===== config.mk =====
export PLATFORM = ihp-sg13g2
export DESIGN_NAME = keypad_scanner
export DESIGN_NICKNAME = d
export VERILOG_FILES = /design/src/rtl/keypad_scanner.sv
export SDC_FILE = /design/constraint.sdc
export NUM_CORES = 1
export LEC_CHECK = 0
export BUFFER_PORTS_ARGS = -buffer_cell sg13g2_buf_4
export CORE_MARGIN = 20
export CORE_UTILIZATION = 25
export DETAILED_ROUTE_END_ITERATION = 10
export PLACE_DENSITY = 0.43
export SETUP_SLACK_MARGIN = 0.3
export SYNTH_ARGS = -nofsm -noshare
export SYNTH_HDL_FRONTEND = slang
export SYNTH_SLANG_ARGS = --single-unit

===== constraint.sdc =====
create_clock -name CLK -period 3.2 [get_ports CLK]
set_input_delay 0.64 -clock CLK [delete_from_list [all_inputs] [get_ports CLK]]
set_output_delay 0.64 -clock CLK [all_outputs]
set_load 0.1 [all_outputs]

===== src/rtl/keypad_scanner.sv =====
// Scanning controller for a 3-column x 4-row matrix keypad.
// Drives one column low at a time, samples the synchronised active-low rows
// at the end of each column window, debounces complete 12-key snapshots and
// reports single key presses as one-cycle events.
module keypad_scanner #(
  parameter int SCAN_DIV = 1000,
  parameter int DEBOUNCE = 4
) (
  input  logic       CLK,
  input  logic       RST_N,
  output logic [2:0] COL_N,
  input  logic [3:0] ROW_N,
  output logic       KEY_VALID,
  output logic [3:0] KEY_CODE,
  output logic       KEY_HELD,
  output logic       ERROR
);

  localparam int DIV_W = (SCAN_DIV > 1) ? $clog2(SCAN_DIV) : 1;
  localparam int CNT_W = $clog2(DEBOUNCE + 1);
  localparam logic [DIV_W-1:0] DIV_LAST = DIV_W'(SCAN_DIV - 1);
  localparam logic [CNT_W-1:0] CNT_MAX  = CNT_W'(DEBOUNCE);

  logic [3:0]       sync1_q, sync1_d;
  logic [3:0]       sync2_q, sync2_d;
  logic [DIV_W-1:0] div_q, div_d;
  logic [1:0]       col_q, col_d;
  logic [11:0]      frame_q, frame_d;
  logic [11:0]      last_q, last_d;
  logic [CNT_W-1:0] cnt_q, cnt_d;
  logic [11:0]      deb_q, deb_d;
  logic             deb_chg_q, deb_chg_d;
  logic             valid_q, valid_d;
  logic [3:0]       code_q, code_d;
  logic             held_q, held_d;
  logic             err_q, err_d;

  logic        sample;
  logic        frame_end;
  logic        reach;
  logic [11:0] snap;
  logic [3:0]  pop;
  logic [3:0]  idx;

  // Column sequencer, row sampling and snapshot debounce.
  always_comb begin
    sync1_d   = ROW_N;
    sync2_d   = sync1_q;
    div_d     = div_q + DIV_W'(1);
    col_d     = col_q;
    sample    = (div_q == DIV_LAST);
    frame_end = sample && (col_q == 2'd2);
    snap      = frame_q;
    // Snapshot bit layout is col*4+row; 1 means pressed.
    for (int c = 0; c < 3; c++) begin
      for (int r = 0; r < 4; r++) begin
        if (col_q == 2'(c)) snap[c*4+r] = ~sync2_q[r];
      end
    end
    frame_d = sample ? snap : frame_q;
    if (sample) begin
      div_d = '0;
      col_d = (col_q == 2'd2) ? 2'd0 : col_q + 2'd1;
    end

    last_d    = last_q;
    cnt_d     = cnt_q;
    deb_d     = deb_q;
    deb_chg_d = 1'b0;
    reach     = 1'b0;
    if (frame_end) begin
      if (snap != last_q) begin
        last_d = snap;
        cnt_d  = CNT_W'(1);
        // A fresh snapshot counts as its first stable frame.
        reach  = (DEBOUNCE == 1);
      end else if (cnt_q != CNT_MAX) begin
        cnt_d = cnt_q + CNT_W'(1);
        reach = ((cnt_q + CNT_W'(1)) == CNT_MAX);
      end
      if (reach && (snap != deb_q)) begin
        deb_d     = snap;
        deb_chg_d = 1'b1;
      end
    end
  end

  // Classify the debounced state one cycle after it changes.
  always_comb begin
    pop = '0;
    idx = '0;
    for (int c = 0; c < 3; c++) begin
      for (int r = 0; r < 4; r++) begin
        if (deb_q[c*4+r]) begin
          pop = pop + 4'd1;
          idx = 4'(r*3 + c);
        end
      end
    end
    valid_d = 1'b0;
    code_d  = code_q;
    held_d  = held_q;
    err_d   = err_q;
    if (deb_chg_q) begin
      if (pop == 4'd1) begin
        valid_d = 1'b1;
        code_d  = idx;
        held_d  = 1'b1;
        err_d   = 1'b0;
      end else if (pop == 4'd0) begin
        held_d = 1'b0;
        err_d  = 1'b0;
      end else begin
        held_d = 1'b0;
        err_d  = 1'b1;
      end
    end
  end

  // State registers with synchronous active-low reset.
  always_ff @(posedge CLK) begin
    if (!RST_N) begin
      sync1_q   <= 4'hF;
      sync2_q   <= 4'hF;
      div_q     <= '0;
      col_q     <= '0;
      frame_q   <= '0;
      last_q    <= '0;
      cnt_q     <= '0;
      deb_q     <= '0;
      deb_chg_q <= 1'b0;
      valid_q   <= 1'b0;
      code_q    <= '0;
      held_q    <= 1'b0;
      err_q     <= 1'b0;
    end else begin
      sync1_q   <= sync1_d;
      sync2_q   <= sync2_d;
      div_q     <= div_d;
      col_q     <= col_d;
      frame_q   <= frame_d;
      last_q    <= last_d;
      cnt_q     <= cnt_d;
      deb_q     <= deb_d;
      deb_chg_q <= deb_chg_d;
      valid_q   <= valid_d;
      code_q    <= code_d;
      held_q    <= held_d;
      err_q     <= err_d;
    end
  end

  assign COL_N     = ~(3'b001 << col_q);
  assign KEY_VALID = valid_q;
  assign KEY_CODE  = code_q;
  assign KEY_HELD  = held_q;
  assign ERROR     = err_q;

endmodule


==> out/metrics.yaml, run 1 <==
fin_nets: 533
synthTopCellsByArea: "dfrbpq_1 (47%), a21oi_1 (7.7%), xnor2_1 (6.9%)"
tns_ns: 0
cts_buffers: 17
drtPass1Iterations: 4
hold_slack_ns: 0.2637
cts_setup_buffers: 0
tightest_slew_ns: 0.3658
reg2reg_from: "col_q[0]"
rr_worst_depth: 9
core_um2: 27070
violations: "fanout limit"
r2r-end: "deb_q[8]"
p_leak_uw: 1.203
drv_fanout: 1
cp-end-kind: "flip-flop"
areaGrowthSynthToFinish_pct: 20.04
yosys_most_used_dff: "dfrbpq_1"
insertion_delay_ns: 0.31
critPathMaxStageDelay_ns: 0.34
post-dp-hpwl_um: 9739
fill_cells: 1838
grt.overflow.total: 0
die_area_um2: 42800
hold_viol_final: 0
drc: 0
cp_data_arrival_time_ns: 2.21
cts_sinks: 67
grt_antenna_before_repair: 0
wl_per_cell_um: 23.10
criticalPathCategory: "flip-flop to flip-flop"
period_needed_ns: 2.040
cp.required_ns: 3.37
drt_iter0_drc: 70
min_path_type: "flip-flop to flip-flop"
synthTopCellsByCount: "dfrbpq_1 (67), a21oi_1 (59), o21ai_1 (38)"
ant_nets: 0
n_antenna_cell: 0
yosysWarnings: 1
hp-start: "sync1_q[1]"
yosys.area.top_type: "dfrbpq_1"
cellPowerDensity_nw_per_um2: 270.5
regArea_um2: 3282
r2r_setup_slack_ns: 1.16
cts_tree: "done"
maxCapViolCount: 0
syn_area_per_cell_um2: 16.08
finClkSkew_ns: 0.01823
cts_resized: 0
cts_htree_levels: 4
multi_input_area_um2: 3255
clk_pin_slew_ns: 0.03
setup_violations: 0
via_per_inst: 5.589
io_buffer_count: 15
taps: 0
start_kind: "flip-flop"
grt_max_degree: 17
die_y_um: 206.9
gp_congestion: 0.4771
hold_buffers: 0
clock_tree.buffer_depth: 2
irDropWorstVdd_v: 0.003847
syn_area_um2: 6962
path_cells: "buf_1 -> nor2b_2 -> o21ai_1 -> xnor2_1 -> nor4_2 -> nand4_1 -> buf_1 -> o21ai_1 -> a21oi_1"
ys_seq_elements: 67
synth_top_cell_area_share_pct: 47.15
worstPathMaxFanout: 8
fin_crit_sh_pct: 63.74
maxSlewHeadroom_pct: 85.41
start_util_pct: 25.72
finalMaxSlewViolations: 0
whs_path_depth: 1
die_width_um: 206.9
root_buffer: "buf_8"
grt_pass1_wl_um: 20160
synth.most_common_cell: "dfrbpq_1"
grt_use_total_pct: 4.221
cpMaxStageDelayCell: "nand4_1"
ys_seq_area_share_pct: 47.15
ys_types: 31
drive_above_1_share_pct: 6.877
hold_path_end: "sync2_q[1]"
run_status: "finished with violations"
vias: 3007
rsz0062_at_grt: "no"
totalWireLength_um: 12430
row_count: 43
clock.fmax_mhz: 490.3
synthCells: 433
ios: 16
grt_pass1_vias: 3230
## where the power goes
group | switching, uW | total, uW | internal (uW)
Combinational | 38.0 | 52.9 | 14.8
Clock | 310 | 1070 | 760
Sequential | 3.19 | 1140 | 1130
## worst max path at each step
stage | to | slack [ns] | from
2_1_floorplan | deb_q[11] | 1.56 | col_q[0]
4_1_cts | deb_q[2] | 1.17 | col_q[0]
3_3_place_gp | deb_q[0] | 1.24 | col_q[0]
5_1_grt | deb_q[8] | 0.91 | col_q[0]
6_report | deb_q[8] | 1.16 | col_q[0]
3_5_place_dp | deb_q[2] | 1.18 | col_q[0]
## through the flow
step / setup slack (ns) / utilization [%] / power [uW] / cell area (um2) / instances
detailed placement: 1.176 / 27.84 / 1198 / 7537 / 508
floorplan: 1.556 / - / 1184 / 7441 / 499
CTS: 1.169 / 30.87 / 2285 / 8357 / 538
global route: 0.9088 / 30.87 / 2333 / 8357 / 538
global placement: 1.236 / 27.84 / 1198 / 7537 / 508
finish: 1.160 / 30.87 / 2261 / 8357 / 538
## final cells by class
cell class              count  share of cell area [%]
clock buffers              17                   8.967
clock inverters            13                  0.8467
inverters                   9                  0.5862
multi-input cells         316                   38.95
flip-flops and latches     67                   39.27
tie cells                  67                   5.818
repair buffers             49                   5.558
## flip-flops by register name, summed over array words and instances (netlist names)
signal	count
KEY_VALID	1
cnt_q	3
deb_chg_q	1
ERROR	1
deb_q	12
KEY_HELD	1
div_q	10
frame_q	12
col_q	2
sync2_q	4
sync1_q	4
last_q	12
KEY_CODE	4
## critical path, delay by kind of cell, from the launching register on
kind | cells | cell delay [ns]
XOR/XNOR | 1 | 0.13
buffers and inverters | 2 | 0.39
flip-flops | 1 | 0.24
AND/OR/NAND/NOR | 3 | 0.68
AO/OA/AOI/OAI | 3 | 0.46
## logic make-up (layout without fill, tap and decap cells)
kind of cell | count (synthesis) | count (layout) | share of synthesized area [%]
other | 1 | 67 | 0.1042
xor gates and xnor gates | 42 | 42 | 8.757
DFF | 67 | 67 | 47.15
and+or+nand+nor | 161 | 161 | 21.84
buffers and inverters | 49 | 88 | 5.994
muxes | 8 | 8 | 2.085
AOI/OAI and AO/OA | 105 | 105 | 14.07
## layer usage
layer | vias up | GRT usage, % | routed length [um]
Metal1 | 1657 | - | -
Metal2 | 1326 | 10.02 | 6639
Metal3 | 24 | 7.062 | 5639
Metal4 | 0 | 0.1259 | 149
Metal5 | - | 0 | 0
## cell usage in the layout (no fill, tap or decap), types with 7 or more instances in the layout
master    instances
or2_1            13
a21o_1            7
buf_16           16
nor2_1           35
dfrbpq_1         67
xor2_1            9
buf_4            15
buf_1            34
nand3_1          13
nand3b_1         18
nor3_1           10
nand2b_1         15
xnor2_1          33
inv_1            22
tiehi            67
o21ai_1          38
mux2_1            8
a21oi_1          59
nand2_1          26
No activity file was read; power rests on OpenSTA's default activity.
==> inputs of run 2 (changes only) <==
==> constraint.sdc (replaced) <==
create_clock -name CLK -period 1.9 [get_ports CLK]
set_input_delay 0.38 -clock CLK [delete_from_list [all_inputs] [get_ports CLK]]
set_output_delay 0.38 -clock CLK [all_outputs]
set_load 0.1 [all_outputs]
==> run 2 against run 1 <==
Compared with the run above: the run still ends with fanout limit unresolved; combinational power grew 120%; clock power grew 70%; die area is the same.
==> out/metrics.yaml, run 2 (synthesized netlist as in run 1, its figures left out) <==
start_kind: "flip-flop"
die_area_um2: 42800  # unchanged
finClkSkew_ns: 0.006423  # -0.01181 ns
hold_viol_final: 0  # unchanged
path_cells: "buf_2 -> nor2b_2 -> o21ai_1 -> buf_2 -> buf_1 -> buf_1 -> buf_2 -> xnor2_1 -> nor4_2 -> and3_2 -> buf_8 -> o21ai_1 -> a21oi_1"
drtPass1Iterations: 4  # unchanged
start_util_pct: 25.72  # unchanged
worstPathMaxFanout: 8  # unchanged
mostFrequentLayoutCells: "tiehi (67), dfrbpq_1 (65), buf_1 (61)"
setup_violations: 0  # unchanged
wl_metal4_um: 246  # +65%
tns_ns: 0  # unchanged
grt_pass1_vias: 3379  # +4.6%
p_switching_uw: 615.8  # +75%
rr_worst_depth: 13  # +4
row_count: 43  # unchanged
via_per_inst: 5.405  # -3.3%
cpMaxStageDelayCell: "dfrbpq_2"
wl_per_cell_um: 22.99  # -0.46%
maxSlewHeadroom_pct: 88.51  # +3.1 points
die_width_um: 206.9  # unchanged
metal2_length_um: 7460  # +12%
reg_top3: "deb_q x12, frame_q x12, last_q x12"
vias: 3200  # +6.4%
tightest_slew_ns: 0.2880  # -0.07781 ns
reg2reg_from: "col_q[0]"
grt_pass1_wl_um: 21650  # +7.4%
p_int_uw: 3234  # +70%
root_buffer: "buf_8"
clkPwrFrac_pct: 47.3  # about the same
taps: 0  # unchanged
insertion_delay_ns: 0.30  # about the same
rsz0062_at_grt: "yes"
hp-start: "ROW_N[1]"
worst-path-buf-inv: 6  # +4
r2r_setup_slack_ns: 0.24  # -0.92 ns
startpoint: "col_q[0]"
drt_iter0_drc: 157  # +120%
cts_htree_levels: 4  # unchanged
whs_path_depth: 2  # +1
cts_sinks: 67  # unchanged
period_needed_ns: 1.658  # -0.3820 ns
grt_antenna_before_repair: 0  # unchanged
cts_tree: "done"
grt.overflow.total: 0  # unchanged
fill_cells: 1817  # -1.1%
p_seq_share_pct: 49.7  # -0.6 points
areaGrowthSynthToFinish_pct: 28.88
r2r-end: "deb_q[5]"
cts_buffers: 17  # unchanged
cp-endpoint: "deb_q[5]"
clock_tree.buffer_depth: 2  # unchanged
maxCapViolCount: 0  # unchanged
finalMaxSlewViolations: 0  # unchanged
critPathMaxStageDelay_ns: 0.22  # -0.12 ns
switching_share_pct: 15.99  # +0.44 points
totalWireLength_um: 13610  # +9.5%
min_path_type: "input pin to flip-flop"
clk_pin_slew_ns: 0.03  # about the same
hold_slack_ns: 0.2377  # -0.02604 ns
fin_crit_sh_pct: 87.25  # +24 points
n_antenna_cell: 0  # unchanged
irDropWorstVdd_v: 0.009462  # +150%
run_status: "finished with violations"
drv_fanout: 1  # unchanged
io_buffer_count: 15  # unchanged
die_y_um: 206.9  # unchanged
cp-end-kind: "flip-flop"
cp.required_ns: 2.07  # -1.30 ns
drc: 0  # unchanged
post-dp-hpwl_um: 9995  # +2.6%
grt_use_total_pct: 4.547  # +0.33 points
hold_buffers: 0  # unchanged
violations: "fanout limit"
cellPowerDensity_nw_per_um2: 429.2  # +59%
critPathMostFrequentCell: "buf_2"
criticalPathCategory: "flip-flop to flip-flop"
fin_nets: 587  # +10%
ant_nets: 0  # unchanged
cp.depth: 13  # +4
ios: 16  # unchanged
p_comb_share_pct: 3.0  # +0.7 points
wl_metal3_um: 5906  # +4.7%
p_leak_uw: 1.171  # -2.6%
clock.fmax_mhz: 603.2  # +23%
crit_family: "buffers and inverters"
layout.cells.most_common: "tiehi"
drive_above_1_share_pct: 13.85  # +7.0 points
gp_congestion: 0.4758  # -0.27%
cp_data_arrival_time_ns: 1.83  # -0.38 ns
core_um2: 27070  # unchanged
grt_max_degree: 17  # unchanged
==> run 2: layout make-up <==
| type | count | area (um2) | area share (%) |
|---|---|---|---|
| Timing Repair Buffer | 103 | 985.2 | 10.98 |
| Multi-Input combinational cell | 316 | 3346 | 37.29 |
| Clock inverter | 13 | 70.76 | 0.7887 |
| Sequential cell | 67 | 3286 | 36.62 |
| Inverter | 9 | 48.99 | 0.5460 |
| Tie cell | 67 | 486.3 | 5.420 |
| Clock buffer | 17 | 749.3 | 8.352 |
==> run 2: timing repair <==
action	in CTS	in global routing
gates resized for setup	23	23
setup buffers	21	17
setup endpoints to repair	34	37
pin swaps	8	25
==> run 2: worst min-delay path by stage <==
stage                       to  slack [ns]
CTS                 sync1_q[1]        0.22
global route        sync1_q[1]        0.22
global placement    sync2_q[3]        0.26
detailed placement  sync2_q[3]        0.26
finish              sync1_q[1]        0.24
floorplan           sync2_q[0]        0.25
==> run 2: through the flow <==
stage | setup slack (ns) | utilization [%] | total power [uW] | instance area (um2) | instances
after floorplan | 0.3135 | - | 1993 | 7446 | 499
after CTS | 0.3008 | 32.28 | 3882 | 8740 | 575
final | 0.2423 | 33.14 | 3851 | 8972 | 592
after detailed placement | 0.08178 | 28.34 | 2021 | 7673 | 524
after global routing | 0.1163 | 33.14 | 3975 | 8972 | 592
after global placement | 0.09001 | 28.34 | 2021 | 7673 | 524
==> run 2: power groups by stage <==
| stage | Sequential, uW | Clock [uW] | Combinational [uW] |
|---|---|---|---|
| 4_1_cts | 1910 | 1870 | 99.5 |
| 5_1_grt | 1910 | 1930 | 129 |
| 6_report | 1910 | 1820 | 115 |
| 3_5_place_dp | 1930 | 0 | 91.3 |
| 2_1_floorplan | 1930 | 0 | 65.4 |
| 3_3_place_gp | 1930 | 0 | 91.6 |
==> run 2: routing by layer <==
layer / share of wire [%] / vias up / global-route usage, %
Metal5: 0 / - / 0
Metal2: 55 / 1389 / 11.43
Metal1: - / 1764 / -
Metal3: 43 / 47 / 7.224
Metal4: 1.8 / 0 / 0
==> inputs of run 3 (changes only) <==
--- a/config.mk
+++ b/config.mk
@@ -10,6 +10,7 @@
 export CORE_UTILIZATION = 25
 export DETAILED_ROUTE_END_ITERATION = 10
 export PLACE_DENSITY = 0.43
+export RECOVER_POWER = 50
 export SETUP_SLACK_MARGIN = 0.3
 export SYNTH_ARGS = -nofsm -noshare
 export SYNTH_HDL_FRONTEND = slang
==> run 3 against run 2 <==
Compared with the run above: the run still ends with fanout limit unresolved; final cell count did not move; clock-buffer cell count did not move; clock skew barely moved; die area did not move; critical path type unchanged; critical endpoint unchanged; largest cell class unchanged.
==> out/metrics.yaml, run 3 (synthesized netlist as in run 1, its figures left out) <==
tns_ns: 0  # unchanged
r2r-end: "deb_q[5]"
grt_pass1_vias: 3379  # unchanged
vias: 3226  # +0.81%
maxCapViolCount: 0  # unchanged
worst-path-buf-inv: 6  # unchanged
cts_sinks: 67  # unchanged
cts_tree: "done"
crit_family: "buffers and inverters"
clock.fmax_mhz: 602.6  # -0.10%
start_util_pct: 25.72  # unchanged
run_status: "finished with violations"
preCtsSetupSlack_ns: 0.08178  # unchanged
grt_use_total_pct: 4.547  # unchanged
hold_viol_final: 0  # unchanged
gp_congestion: 0.4758  # unchanged
totalWireLength_um: 13640  # +0.18%
min_path_type: "input pin to flip-flop"
cp-end-kind: "flip-flop"
tightest_slew_ns: 0.4403  # +0.1523 ns
areaGrowthSynthToFinish_pct: 27.99
drc: 0  # unchanged
violations: "fanout limit"
start_kind: "flip-flop"
critPathMostFrequentCell: "buf_2"
ant_nets: 0  # unchanged
drt_iter0_drc: 165  # +5.1%
clk_pin_slew_ns: 0.03  # about the same
rr_worst_depth: 13  # unchanged
critPathMaxStageDelay_ns: 0.22  # about the same
maxSlewHeadroom_pct: 82.44  # -6.1 points
setup_ws_ns: 0.2406  # -0.001715 ns
taps: 0  # unchanged
reg_top3: "deb_q x12, frame_q x12, last_q x12"
whs_path_depth: 2  # unchanged
final_cells: 592  # unchanged
post-dp-hpwl_um: 9995  # unchanged
drive_above_1_share_pct: 11.99  # -1.9 points
io_buffer_count: 15  # unchanged
irDropWorstVdd_v: 0.009459  # about the same
setup_violations: 0  # unchanged
r2r_setup_slack_ns: 0.24  # about the same
cts_buffers: 17  # unchanged
via_per_inst: 5.449  # +0.81%
drv_fanout: 1  # unchanged
finClkSkew_ns: 0.006450  # +0.00002662 ns
insertion_delay_ns: 0.30  # about the same
grt_max_degree: 17  # unchanged
dp_cells: 524  # unchanged
cts_htree_levels: 4  # unchanged
row_count: 43  # unchanged
finalMaxSlewViolations: 0  # unchanged
reg2reg_from: "col_q[0]"
die_y_um: 206.9  # unchanged
hold_path_end: "sync1_q[1]"
cellPowerDensity_nw_per_um2: 432.0  # +0.66%
fill_cells: 1827  # +0.55%
grt_pass1_wl_um: 21650  # unchanged
die_area_um2: 42800  # unchanged
ios: 16  # unchanged
grt_antenna_before_repair: 0  # unchanged
hold_buffers: 0  # unchanged
path_cells: "buf_2 -> nor2b_2 -> o21ai_1 -> buf_2 -> buf_1 -> buf_1 -> buf_2 -> xnor2_1 -> nor4_2 -> and3_2 -> buf_8 -> o21ai_1 -> a21oi_1"
die_width_um: 206.9  # unchanged
clock_tree.buffer_depth: 2  # unchanged
hp-start: "ROW_N[1]"
fin_nets: 587  # unchanged
root_buffer: "buf_8"
rsz0062_at_grt: "yes"
cp.required_ns: 2.07  # about the same
worstPathMaxFanout: 8  # unchanged
grt.overflow.total: 0  # unchanged
cp_data_arrival_time_ns: 1.83  # about the same
n_antenna_cell: 0  # unchanged
mostFrequentLayoutCells: "buf_1 (70), tiehi (67), dfrbpq_1 (65)"
wl_per_cell_um: 23.03  # +0.18%
period_needed_ns: 1.659  # +0.001715 ns
cpMaxStageDelayCell: "dfrbpq_2"
p_leak_uw: 1.172  # about the same
drtPass1Iterations: 4  # unchanged
fin_crit_sh_pct: 87.34  # +0.090 points
criticalPathCategory: "flip-flop to flip-flop"
layout.cells.most_common: "buf_1"
core_um2: 27070  # unchanged
[run 3: power breakdown]
group	switching (uW)	total [uW]	internal [uW]
logic	69.6	115	45.0
clock network	540	1820	1280
registers	5.19	1910	1910
[run 3: metal layers]
layer | vias up | wire [um] | track usage (%)
Metal1 | 1765 | - | -
Metal4 | 0 | 320 | 0
Metal5 | - | 0 | 0
Metal2 | 1410 | 7382 | 11.43
Metal3 | 51 | 5933 | 7.224
[run 3: timing repair]
item / 4_1_cts / 5_1_grt
setup buffers: 21 / 17
cloned: 0 / 0
gates resized for setup: 23 / 23
setup endpoints to repair: 34 / 37
pin swaps: 8 / 25
[run 3: final cells by class]
class                           count  area (um2)  share of cell area, %
Clock buffer                       17       749.3                  8.410
Clock inverter                     13       70.76                 0.7941
Inverter                            9       48.99                 0.5498
Multi-Input combinational cell    316        3344                  37.53
Sequential cell                    67        3286                  36.88
Tie cell                           67       486.3                  5.457
Timing Repair Buffer              103       925.3                  10.38
[run 3: stage by stage]
step           hold slack [ns]  utilization [%]  area [um2]  power [uW]
6_report                0.2378            32.91        8911        3849
3_5_place_dp            0.2556            28.34        7673        2021
5_1_grt                 0.2176            32.91        8911        3975
3_3_place_gp            0.2590            28.34        7673        2021
4_1_cts                 0.2182            32.28        8740        3882
2_1_floorplan           0.2526                -        7446        1993
[run 3: worst max path at each step]
stage	startpoint	slack [ns]	endpoint	cells after the start
after floorplan	col_q[1]	0.31	deb_q[11]	9
after global placement	div_q[0]	0.09	deb_q[3]	8
after detailed placement	div_q[0]	0.08	deb_q[1]	8
after CTS	col_q[1]	0.30	deb_q[1]	9
after global routing	col_q[0]	0.12	deb_chg_q	12
final	col_q[0]	0.24	deb_q[5]	13
[run 3: worst reg2reg max path, stage by stage, from the launching register on]
cell and delay (ns):
dfrbpq_2 0.22, buf_2 0.11, nor2b_2 0.11, o21ai_1 0.08, buf_2 0.09, buf_1 0.07
buf_1 0.06, buf_2 0.08, xnor2_1 0.11, nor4_2 0.16, and3_2 0.22, buf_8 0.09
o21ai_1 0.06, a21oi_1 0.08
